--- config.mk ---
export PLATFORM = asap7
export DESIGN_NAME = irq_ctrl
export DESIGN_NICKNAME = d
export VERILOG_FILES = /design/src/rtl/irq_ctrl.sv
export SDC_FILE = /design/constraint.sdc
export NUM_CORES = 1
export LEC_CHECK = 0
export BUFFER_PORTS_ARGS = -buffer_cell BUFx4_ASAP7_75t_R
export CORE_ASPECT_RATIO = 0.5
export CORE_MARGIN = 1
export CORE_UTILIZATION = 41
export CORNER = WC
export CTS_CLUSTER_SIZE = 40
export DETAILED_ROUTE_END_ITERATION = 12
export PLACE_DENSITY = 0.69
export SLEW_MARGIN = 25
export SYNTH_ARGS = -nofsm -noshare
export SYNTH_HDL_FRONTEND = slang
export SYNTH_SLANG_ARGS = --single-unit
--- constraint.sdc ---
# times in ps, capacitances in fF
create_clock -name clk -period 683 [get_ports clk]
set_clock_uncertainty 20 [all_clocks]
set_input_delay 34.15 -clock clk [delete_from_list [all_inputs] [get_ports clk]]
set_output_delay 34.15 -clock clk [all_outputs]
set_load 0.5 [all_outputs]
--- src/rtl/irq_ctrl.sv ---
// Interrupt front-end ahead of CP0: sync, IM/IE mask, fixed-priority select, no nesting until ERET.
// Optional macro IRQ_EDGE_EN: latch rising edges into pending bits instead of using raw levels.
module irq_ctrl #(
  parameter int NUM_IRQ     = 6,
  parameter int SYNC_STAGES = 2
) (
  input  logic                clk,
  input  logic                rst,
  input  logic [NUM_IRQ-1:0]  irq_in,
  input  logic [NUM_IRQ-1:0]  status_im,
  input  logic                status_ie,
  input  logic [31:0]         pc_i,
  input  logic                pc_valid_i,
  input  logic                eret_i,
  output logic                exception_o,
  output logic [31:0]         epc_o,
  output logic [NUM_IRQ-1:0]  ext_int_o,
  output logic [2:0]          irq_id_o,
  output logic                in_service_o
);

  localparam logic IDLE    = 1'b0;
  localparam logic SERVICE = 1'b1;

  logic [SYNC_STAGES-1:0][NUM_IRQ-1:0] sync_q;
  logic [NUM_IRQ-1:0] irq_s, pend, req;
  logic [2:0]         winner;
  logic               state;
  logic               take;

  // Plain flop chain; nothing combinational between stages.
  always_ff @(posedge clk or posedge rst) begin
    if (rst) sync_q <= '0;
    else     sync_q <= {sync_q[SYNC_STAGES-2:0], irq_in};
  end

  assign irq_s = sync_q[SYNC_STAGES-1];

`ifdef IRQ_EDGE_EN
  logic [NUM_IRQ-1:0] irq_s_d, rise, clr;

  assign rise = irq_s & ~irq_s_d;
  assign clr  = take ? (NUM_IRQ'(1) << winner) : '0;

  // Set has priority over the take-edge clear of the same bit.
  always_ff @(posedge clk or posedge rst) begin
    if (rst) begin
      irq_s_d <= '0;
      pend    <= '0;
    end else begin
      irq_s_d <= irq_s;
      pend    <= (pend & ~clr) | rise;
    end
  end
`else
  assign pend = irq_s;
`endif

  assign req = pend & status_im;

  always_comb begin
    winner = 3'd0;
    for (int i = NUM_IRQ-1; i >= 0; i--)
      if (req[i]) winner = 3'(i);
  end

  assign take = (state == IDLE) && (|req) && status_ie && pc_valid_i;

  always_ff @(posedge clk or posedge rst) begin
    if (rst) begin
      state        <= IDLE;
      exception_o  <= 1'b0;
      epc_o        <= '0;
      ext_int_o    <= '0;
      irq_id_o     <= '0;
      in_service_o <= 1'b0;
    end else begin
      exception_o <= 1'b0;
      if (take) begin
        state        <= SERVICE;
        exception_o  <= 1'b1;
        epc_o        <= pc_i;
        ext_int_o    <= req;
        irq_id_o     <= winner;
        in_service_o <= 1'b1;
      end else if (state == SERVICE && eret_i) begin
        // Leaving SERVICE blocks a take on this edge, so pulses never abut.
        state        <= IDLE;
        in_service_o <= 1'b0;
      end
    end
  end

endmodule

==> summary.md, run 1 <==
| Metric | Value |
|---|---|
| Yosys warnings | 1 |
| Final period util | 64.64% |
| Placed inst area | around 46 µm² |
| Core ar. | 79.81 µm² |
| Top cell by count, worst path | INVx3 |
| Seq/Total Area, Yosys | 61.27% |
| CTS tree | built |
| VDD IR max | about 0.0019 V |
| Slew margin rel. | 34.36% |
| Worst path cell trace | INVx3 -> AOI22x1 -> AO31x2 -> BUFx10 -> INVx3 -> OA21x2 |
| Avg Cell Area, Syn | 0.1575 µm² |
| Largest family of logic cells by synthesized area | compound AO/OA/AOI/OAI gates |
| Number of nets with antenna violations after routing | 0 |
| Port bufs | 91 |
| Row count | 23 |
| Worst slack, placed | roughly 170 ps |
| Non-filler cells, final | about 470 |
| Via Count | 2549 |
| Count of cell types in the netlist | 22 |
| Initial Util | 42.64% |
| Critical Path RT | 721 ps |
| Nets | 473 |
| Total track usage | 7.274% |
| Xor-xnor portion of the synthesized cell area | 0% |
| Die W | 14.88 µm |
| Slew Viols, Final | 0 |
| Simple-Gate Fraction of Synth Area | between 10% and 20% |
| Yosys top cell area share | 61.27% |
| Insertion delay to the later sink of the worst-skew pair | between 80 and 90 ps |
| Commonest non-fill, non-tap cell in the layout | BUFx4 |
| Startpoint Class | register |
| Final Setup Violations | 0 |
| H-tree depth | 2 |
| Buffers & Inverters on Critical Path | 3 |
| Mapped Area | 34.03 µm² |
| Crit path capture type | register |
| MaxCap Viol Count | 0 |
| Crit-path max FO | 33 |
| Fin crit period | 441.5 ps |
| Final core utilization | approximately 65% |
| Crit Path Class | reg2reg |
| Synthesis-stage register bit count | 55 |
| DIE AREA | about 130 µm² |
| P&R area growth vs syn | 52.01% |
| Max clock buf depth | 2 |
| Hold Path Class | in2reg |
| Setup TNS Final | 0 ps |
| WL/cell | 1.512 µm |
| IO Count | 92 |
| Total global routing overflow | 0 |
| N_diodes | 0 |
| Setup ws final | 241.5 ps |
| Adder-cell share of the synthesized area | 0% |
| First-pass GRT wire length | between 1000 and 1500 µm |
| Number of hold violations in the final report | 0 |
| Die Y | 8.442 µm |
| CP Data Arrival Time | 480 ps |
| Fmax | 2.265 GHz |
| Detailed Route Iter0 Violations | 14 |
| Largest net degree at the start of global routing | 44 |
| Leakage Power | 532.6 nW |
| Highest-count cells in the layout ignoring fill and taps | BUFx4 (96), BUFx2 (63), DFFASRHQNx1 (55), TIEHIx1 (55), INVx1 (54) |
| Root Driver | BUFx4 |
| DRT Wirelength | 712 µm |
| RSZ-0062 raised after global routing | no |
| Drc violations | 0 |
| Power, Total | 200.5 µW |
| Worst-margin pin slew | 210.0 ps |
| DP Cell Count | 400 |
| Final Wtd Congestion | 0.5148 |
| Slowest stage delay, CP | 106 ps |
| Share of layout cells above drive strength 1 | a little under three fifths |
| Vias in the first global route | 2695 |
| Post-synthesis compound-gate area fraction | 16.24% |
| Clk slew on worst S/H paths | around 42 ps |
| Count of TritonRoute iterations in the first routing pass | 2 |
| Synth area leaders | DFFASRHQNx1 (61%), OA21x2 (9.9%), OR2x2 (7.7%), INVx1 (7.1%), BUFx6f (3.0%) |
| CTS Buf Count | 5 |
| Final instance area | approximately 52 µm² |
| Clock sinks | 55 |
| Cells after synthesis | 216 |
| Outcome | complete, no violations |
| Detail Placement HPWL | 502.3 µm |
| Worst hold slack | 7.757 ps |
| Pwr dens | 3877 mW/mm² |
| DR vias/cell | 5.412 |
| Crit-path slowest cell | DFFASRHQNx1 |
| Delay-heaviest family, CP | compound AO/OA/AOI/OAI gates |
| Post-synth top area cell | DFFASRHQNx1 |
## cell type report
cell class,count,area (µm²)
tie,55,2.406
fill,406,28.08
timing repair buffer,155,14.16
multi-input combinational,94,9.419
clock buffer,8,0.9331
sequential,55,20.85
inverter,58,2.624
tap,46,1.341
## state kept, by name (all words and copies together) (netlist names)
register	cells
sync_q	6
epc_o	32
irq_id_o	3
irq_s	6
exception_o	1
in_service_o	1
ext_int_o	6
## cell families after synthesis
family                 after synthesis
AO/OA/AOI/OAI                       51
buffers and inverters               66
flip-flops                          55
other                                1
AND/OR/NAND/NOR                     43
## what timing repair did
action                                  CTS  global route
resized for setup                         0             0
setup buffers                             0             0
endpoints found under the setup margin    0             0
hold endpoints to repair                 73             0
hold buffers                             61             0
## layer usage
| metal | track usage [%] | vias to the layer above | wire, µm |
|---|---|---|---|
| M7 | 0 | - | 0 |
| M5 | 4.717 | 0 | 80 |
| M3 | 16.06 | 151 | 357 |
| M1 | - | 1005 | - |
| M6 | 0 | 0 | 0 |
| M2 | 12.40 | 1310 | 222 |
| M4 | 2.761 | 83 | 51 |
## worst min-delay path: stages
cell and delay [ps]:
BUFx4 34, OR2x4 48, OA21x2 26
## path summary, 6_finish.rpt
| check | startpoint | to | slack (ps) | cells past startpoint |
|---|---|---|---|---|
| setup / recovery | irq_s[4]$_DFF_PP0_ | epc_o[7]$_DFFE_PP0P_ | 241 | 6 |
| hold / removal | pc_i[26] | epc_o[26]$_DFFE_PP0P_ | 8 | 3 |
| setup reg to reg | irq_s[4]$_DFF_PP0_ | epc_o[7]$_DFFE_PP0P_ | 241 | 6 |
| hold reg to reg | sync_q[4]$_DFF_PP0_ | irq_s[4]$_DFF_PP0_ | 43 | 1 |
| max in group asynchronous | rst | ext_int_o[5]$_DFFE_PP0P_ | 447 | 4 |
| min in group asynchronous | rst | epc_o[3]$_DFFE_PP0P_ | 12 | 3 |
## cell usage after synthesis (all sizes together)
master and instances:
AND3 2, AO32 2, OA21 33, OAI21 1, AOI21 3, AOI22 3
BUF 8, NAND3 1, AO21 6, NAND2 2, TIEHI 1, INV 58
AND2 6, DFFASRHQN 55, OR2 32, AO22 1, AO31 1, OA211 1
## power by group
| group | internal [mW] | switching [mW] |
|---|---|---|
| logic | 0.0452 | 0.0245 |
| clock network | 0.0192 | 0.0221 |
| registers | 0.0844 | 0.00463 |
Note: power is estimated with default switching activity, not from simulation.
==> run 2, diff against run 1 <==
- ABC_AREA: not set -> 1
- PLACE_DENSITY: 0.69 -> 0.7
- clock period: 683 -> 370 ps (I/O delays scaled with it)
==> summary.md, run 2 <==
| Metric | Value |
|---|---|
| Most common cell in the netlist | INVx1 |
| Final period util | 97.61% (was 64.64%) |
| Synth area leaders | DFFASRHQNx1 (53%), NAND3x1 (15%), OAI21x1 (13%), INVx1 (10%), NAND2x1 (1.8%) (was DFFASRHQNx1 (61%), OA21x2 (9.9%), OR2x2 (7.7%), INVx1 (7.1%), BUFx6f (3.0%)) |
| Hold Path Class | in2reg (unchanged) |
| Yosys warnings | 1 (unchanged) |
| Vias in the first global route | 3398 (was 2695) |
| Worst path cell trace | NAND3x2 -> BUFx6f -> NOR2x2 -> NOR2x2 -> BUFx6f -> OAI21x1 (was INVx3 -> AOI22x1 -> AO31x2 -> BUFx10 -> INVx3 -> OA21x2) |
| N_diodes | 0 (unchanged) |
| Number of nets with antenna violations after routing | 0 (unchanged) |
| Die Y | 8.948 µm (was 8.442 µm) |
| Avg Cell Area, Syn | 0.1511 µm² (was 0.1575 µm²) |
| Row count | 25 (was 23) |
| Power, Total | 422.1 µW (was 200.5 µW) |
| IO Count | 92 (unchanged) |
| Flop pwr share | 39.8% (was 44.5%) |
| Slowest stage delay, CP | 113 ps (was 106 ps) |
| Crit-path slowest cell | DFFASRHQNx1 (unchanged) |
| Final core utilization | 68.69% (was 64.82%) |
| Max clock buf depth | 2 (unchanged) |
| VDD IR max | 0.002182 V (was 0.001899 V) |
| Port bufs | 91 (unchanged) |
| CTS Buf Count | 5 (unchanged) |
| Detailed Route Iter0 Violations | 45 (was 14) |
| Largest net degree at the start of global routing | 38 (was 44) |
| Commonest non-fill, non-tap cell in the layout | BUFx2 (was BUFx4) |
| Seq/Total Area, Yosys | 52.67% (was 61.27%) |
| Sw frac | 32.68% (was 25.55%) |
| Outcome | complete, no violations (unchanged) |
| Synth top cells by count | INVx1 (92), DFFASRHQNx1 (55), OAI21x1 (45) (was DFFASRHQNx1 (55), INVx1 (55), OA21x2 (33)) |
| Post-synth top area cell | DFFASRHQNx1 (unchanged) |
| Ys flop type | DFFASRHQNx1 (unchanged) |
| Crit-path max FO | 21 (was 33) |
| RSZ-0062 raised after global routing | no (unchanged) |
| Insertion delay to the later sink of the worst-skew pair | 87 ps (was 85 ps) |
| Crit path capture type | register (unchanged) |
| Fillers | 458 (was 406) |
| Fmax | 2.769 GHz (was 2.265 GHz) |
| Combinational Power Share | 44.4% (was 35.0%) |
| Total track usage | 8.038% (was 7.274%) |
| P&R area growth vs syn | 61.91% (was 52.01%) |
| DIE AREA | 142.2 µm² (was 125.7 µm²) |
| Pwr dens | 6586 mW/mm² (was 3877 mW/mm²) |
| Max FFs per register | 32 (unchanged) |
| Clk network pwr share | 15.8% (was 20.6%) |
| Synthesis-stage register bit count | 55 (unchanged) |
| CP Data Arrival Time | 398 ps (was 480 ps) |
| DR vias/cell | 5.465 (was 5.412) |
| Detail Placement HPWL | 615.7 µm (was 502.3 µm) |
| Final Setup Violations | 0 (unchanged) |
| Largest Register | epc_o (unchanged) |
| MaxCap Viol Count | 0 (unchanged) |
| Slew Viols, Final | 0 (unchanged) |
| Crit Path Class | reg2reg (unchanged) |
| Critical Path RT | 407 ps (was 721 ps) |
| DRT Wirelength | 911 µm (was 712 µm) |
| First-pass GRT wire length | 1446 µm (was 1147 µm) |
| Share of layout cells above drive strength 1 | 47.04% (was 56.71%) |
| Root Driver | BUFx4 (unchanged) |
| CTS tree | built (unchanged) |
| H-tree depth | 2 (unchanged) |
| Clk slew on worst S/H paths | 47 ps (was 42 ps) |
| Initial Util | 42.42% (was 42.64%) |
| Highest-count cells in the layout ignoring fill and taps | BUFx2 (146), BUFx4 (96), INVx1 (90) (was BUFx4 (96), BUFx2 (63), DFFASRHQNx1 (55), TIEHIx1 (55), INVx1 (54)) |
| Yosys top cell area share | 52.67% (was 61.27%) |
| Slew margin rel. | 66.33% (was 34.36%) |
| Final Wtd Congestion | 0.5495 (was 0.5148) |
| Setup ws final | 8.825 ps (was 241.5 ps) |
| Worst slack, placed | -0.3993 ps (was 168.6 ps) |
| WL/cell | 1.501 µm (was 1.512 µm) |
| Internal | 283.5 µW (was 148.8 µW) |
| Cells after synthesis | 262 (was 216) |
| Count of TritonRoute iterations in the first routing pass | 4 (was 2) |
| Die W | 15.90 µm (was 14.88 µm) |
| Nets | 605 (was 473) |
| Number of hold violations in the final report | 0 (unchanged) |
| Total global routing overflow | 0 (unchanged) |
| Via Count | 3317 (was 2549) |
| Leakage Power | 648.2 nW (was 532.6 nW) |
| NetSw | 137.9 µW (was 51.24 µW) |
| Drc violations | 0 (unchanged) |
| Fraction of registers with async set/reset | 100.0% (unchanged) |
| Count of cell types in the netlist | 19 (was 22) |
| Core ar. | 93.31 µm² (was 79.81 µm²) |
| Clock sinks | 55 (unchanged) |
| Startpoint Class | register (unchanged) |
| Fin crit period | 361.2 ps (was 441.5 ps) |
| Mapped Area | 39.59 µm² (was 34.03 µm²) |
| Worst-margin pin slew | 107.7 ps (was 210.0 ps) |
[run 2: routing by layer]
metal	routed length (µm)	track usage (%)	vias to the layer above
M3	495	18.70	174
M6	0	0	0
M1	-	-	1304
M5	65	3.991	0
M4	60	2.332	80
M7	0	0	-
M2	290	13.95	1759
[run 2: what timing repair did]
| item | 4_1_cts | 5_1_grt |
|---|---|---|
| hold endpoints to repair | 65 | 19 |
| gates resized for setup | 1 | 3 |
| setup endpoints to repair | 24 | 21 |
| hold buffers | 102 | 35 |
| cloned | 0 | 0 |
| pin swaps | 1 | 0 |
| setup buffers | 1 | 0 |
[run 2: logic make-up after synthesis]
group / share of synthesized area, %
AND/OR/NAND/NOR: 18.49
buffers and inverters: 13.44
flip-flops: 52.67
AO/OA/AOI/OAI: 15.29
other: 0.1105
[run 2: power by group through the flow]
stage               clock [mW]  combinational [mW]  sequential [mW]
floorplan                    0              0.0957            0.170
global placement             0               0.164            0.171
detailed placement           0               0.167            0.172
CTS                     0.0678               0.183            0.168
global route            0.0720               0.197            0.169
finish                  0.0668               0.188            0.168
[run 2: critical path: cells and delay by family (launching register included)]
family          cells  cell delay [ps]
flops               1              113
compound gates      1               26
buf+inv             2               88
simple gates        3               80
[run 2: path summary, 6_finish.rpt]
kind,depth (start not counted),start,slack [ps],endpoint
min,6,status_im[0],4,irq_id_o[0]$_DFFE_PP0P_
max reg2reg,6,in_service_o$_DFFE_PP0P_,9,epc_o[10]$_DFFE_PP0P_
min reg2reg,1,sync_q[1]$_DFF_PP0_,43,irq_s[1]$_DFF_PP0_
max,6,in_service_o$_DFFE_PP0P_,9,epc_o[10]$_DFFE_PP0P_
min in group asynchronous,5,rst,17,epc_o[3]$_DFFE_PP0P_
max in group asynchronous,6,rst,190,ext_int_o[5]$_DFFE_PP0P_
[run 2: per-stage QoR]
step | instances | setup TNS, ps | hold WS [ps] | area (µm²)
3_5_place_dp | 461 | -0.3993 | 17.13 | 53.07
4_1_cts | 572 | 0 | -54.29 | 61.44
6_report | 607 | 0 | 4.371 | 64.09
2_1_floorplan | 316 | -156.4 | -20.36 | 42.65
5_1_grt | 607 | 0 | 5.596 | 64.09
3_3_place_gp | 461 | 0 | 17.07 | 53.07
[run 2: area by class of cell]
cell class	count	area, µm²	share of cell area [%]
Clock buffer	6	0.5832	0.9099
Tap cell	50	1.458	2.275
Multi-Input combinational cell	102	13.38	20.88
Inverter	93	4.126	6.438
Clock inverter	2	0.1458	0.2275
Tie cell	55	2.406	3.753
Timing Repair Buffer	244	21.14	32.98
Sequential cell	55	20.85	32.53
==> run 3, diff against run 2 <==
- ABC_AREA: 1 -> not set
- PLACE_DENSITY: 0.7 -> 0.71
==> summary.md, run 3 (same netlist as run 1, synthesis figures left out) <==
| Metric | Value |
|---|---|
| Outcome | complete, no violations (unchanged) |
| Crit path capture type | register (unchanged) |
| Placed inst area | 46.82 µm² (was 53.07 µm²) |
| Die W | 14.88 µm (was 15.90 µm) |
| Hold-critical path endpoint | epc_o[1]$_DFFE_PP0P_ (was irq_id_o[0]$_DFFE_PP0P_) |
| Largest Register | epc_o (unchanged) |
| P&R area growth vs syn | 60.50% (was 61.91%) |
| Final instance area | 54.62 µm² (was 64.09 µm²) |
| Startpoint of the worst register-to-register path | in_service_o$_DFFE_PP0P_ (unchanged) |
| Largest net degree at the start of global routing | 34 (was 38) |
| DIE AREA | 125.7 µm² (was 142.2 µm²) |
| Commonest non-fill, non-tap cell in the layout | BUFx2 (unchanged) |
| Root Driver | BUFx4 (unchanged) |
| Hold Path Depth | 4 (was 6) |
| HP Start | pc_i[1] (was status_im[0]) |
| Drc violations | 0 (unchanged) |
| Count of TritonRoute iterations in the first routing pass | 3 (was 4) |
| Nets | 508 (was 605) |
| Number of hold violations in the final report | 0 (unchanged) |
| Critical Path RT | 408 ps (was 407 ps) |
| Initial Util | 42.64% (was 42.42%) |
| Sw frac | 25.77% (was 32.68%) |
| Final period util | 98.04% (was 97.61%) |
| Core ar. | 79.81 µm² (was 93.31 µm²) |
| Internal | 275.6 µW (was 283.5 µW) |
| R2R Setup Slk | 7 ps (was 9 ps) |
| CTS Buf Count | 5 (unchanged) |
| Final Wtd Congestion | 0.5292 (was 0.5495) |
| Pwr dens | 6812 mW/mm² (was 6586 mW/mm²) |
| VDD IR max | 0.003503 V (was 0.002182 V) |
| Detail Placement HPWL | 534.6 µm (was 615.7 µm) |
| Max FFs per register | 32 (unchanged) |
| FF-to-FF path depth | 5 (was 6) |
| DR vias/cell | 5.455 (was 5.465) |
| Slew margin rel. | 66.68% (was 66.33%) |
| Fmax | 2.757 GHz (was 2.769 GHz) |
| Clk slew on worst S/H paths | 41 ps (was 47 ps) |
| CP Data Arrival Time | 400 ps (was 398 ps) |
| Total track usage | 7.650% (was 8.038%) |
| WL/cell | 1.508 µm (was 1.501 µm) |
| MaxCap Viol Count | 0 (unchanged) |
| Leakage Power | 573.2 nW (was 648.2 nW) |
| Flop pwr share | 44.2% (was 39.8%) |
| Share of layout cells above drive strength 1 | 60.00% (was 47.04%) |
| Row count | 23 (was 25) |
| Detailed Route Iter0 Violations | 29 (was 45) |
| RSZ-0062 raised after global routing | yes (was no) |
| Number of nets with antenna violations after routing | 0 (unchanged) |
| Final Setup Violations | 0 (unchanged) |
| Crit Path Class | reg2reg (unchanged) |
| Max clock buf depth | 2 (unchanged) |
| Die Y | 8.442 µm (was 8.948 µm) |
| Final core utilization | 68.43% (was 68.69%) |
| Clk network pwr share | 19.3% (was 15.8%) |
| Total global routing overflow | 0 (unchanged) |
| DRT Wirelength | 763 µm (was 911 µm) |
| Insertion delay to the later sink of the worst-skew pair | 84 ps (was 87 ps) |
| Clock sinks | 55 (unchanged) |
| NetSw | 95.87 µW (was 137.9 µW) |
| Fin crit period | 362.8 ps (was 361.2 ps) |
| H-tree depth | 2 (unchanged) |
| Crit-path max FO | 26 (was 21) |
| Highest-count cells in the layout ignoring fill and taps | BUFx2 (98), BUFx4 (96), DFFASRHQNx1 (55), TIEHIx1 (55), INVx1 (54) (was BUFx2 (146), BUFx4 (96), INVx1 (90)) |
| Startpoint Class | register (unchanged) |
| Worst-margin pin slew | 106.6 ps (was 107.7 ps) |
| First-pass GRT wire length | 1223 µm (was 1446 µm) |
| Via Count | 2760 (was 3317) |
| Hold Path Class | in2reg (unchanged) |
| Worst R2R End | epc_o[7]$_DFFE_PP0P_ (was epc_o[10]$_DFFE_PP0P_) |
| Vias in the first global route | 2763 (was 3398) |
| CTS tree | built (unchanged) |
| Fillers | 387 (was 458) |
| Port bufs | 91 (unchanged) |
| Combinational Power Share | 36.5% (was 44.4%) |
| N_diodes | 0 (unchanged) |
| Slew Viols, Final | 0 (unchanged) |
| IO Count | 92 (unchanged) |
==> run 3: cell types whose count changed in the layout (fill, tap and decap cells not counted), moves of 4 or more <==
cell	previous run	this run
AO21x1	1	6
OAI21x1	45	1
OA21x2	1	33
NAND3x1	36	1
BUFx6f	6	2
INVx1	90	54
NAND2x1	8	2
OR2x2	1	30
AND2x2	1	6
BUFx2	146	98
==> run 3: timing repair <==
| item | 4_1_cts | 5_1_grt |
|---|---|---|
| setup endpoints to repair | 32 | 32 |
| hold buffers | 77 | 11 |
| resized for setup | 6 | 4 |
| pin swaps | 0 | 1 |
| setup buffers | 0 | 1 |
| hold endpoints to repair | 60 | 11 |
==> run 3: worst max-delay path by stage <==
stage                                        start                  endpoint  slack, ps  depth (start not counted)
after floorplan           in_service_o$_DFFE_PP0P_  ext_int_o[4]$_DFFE_PP0P_          4                          5
after global placement          irq_s[4]$_DFF_PP0_     epc_o[30]$_DFFE_PP0P_        -17                          6
after detailed placement        irq_s[2]$_DFF_PP0_      epc_o[4]$_DFFE_PP0P_        -22                          6
after CTS                 in_service_o$_DFFE_PP0P_     epc_o[27]$_DFFE_PP0P_         10                          5
after global routing      in_service_o$_DFFE_PP0P_     epc_o[27]$_DFFE_PP0P_         -5                          5
final                     in_service_o$_DFFE_PP0P_      epc_o[7]$_DFFE_PP0P_          7                          5
==> run 3: layout make-up <==
type / count / area [µm²] / share of cell area (%)
sequential: 55 / 20.85 / 38.17
tap: 46 / 1.341 / 2.456
inverter: 58 / 2.901 / 5.312
timing repair buffer: 190 / 16.84 / 30.83
clock buffer: 8 / 0.8602 / 1.575
multi-input combinational: 94 / 9.419 / 17.25
tie: 55 / 2.406 / 4.405
==> run 3: stage by stage <==
stage               TNS (ps)  std cells  total power [mW]  setup WS [ps]  hold slack, ps
floorplan                  0        270            0.2287          3.909          -20.36
global placement      -507.6        409            0.2883         -16.68           17.01
detailed placement    -668.3        409            0.2899         -22.29           17.20
CTS                        0        494            0.3727          9.890         0.01690
global route          -18.69        506            0.3854         -4.519         -0.9341
finish                     0        506            0.3721          7.244           3.194
==> run 3: per-layer routing <==
| layer | global-route usage, % | vias to the layer above | wire (µm) | part of all wire [%] |
|---|---|---|---|---|
| M1 | - | 1075 | - | - |
| M2 | 14.68 | 1445 | 256 | 34 |
| M3 | 16.38 | 170 | 377 | 49 |
| M4 | 2.730 | 70 | 65 | 8.5 |
| M5 | 3.837 | 0 | 64 | 8.4 |
| M6 | 0 | 0 | 0 | 0 |
| M7 | 0 | - | 0 | 0 |
==> run 3: critical path: stages (launching register included) <==
cell and delay (ps):
DFFASRHQNx1 108, NAND3x1 38, AO31x2 55, BUFx12f 37
OR2x2 39, OA21x2 31
==> run 3: power groups by stage <==
stage	sequential (mW)	combinational, mW	clock [mW]
floorplan	0.167	0.0615	0
global placement	0.168	0.121	0
detailed placement	0.168	0.122	0
CTS	0.164	0.135	0.0734
global route	0.166	0.143	0.0770
finish	0.164	0.136	0.0719
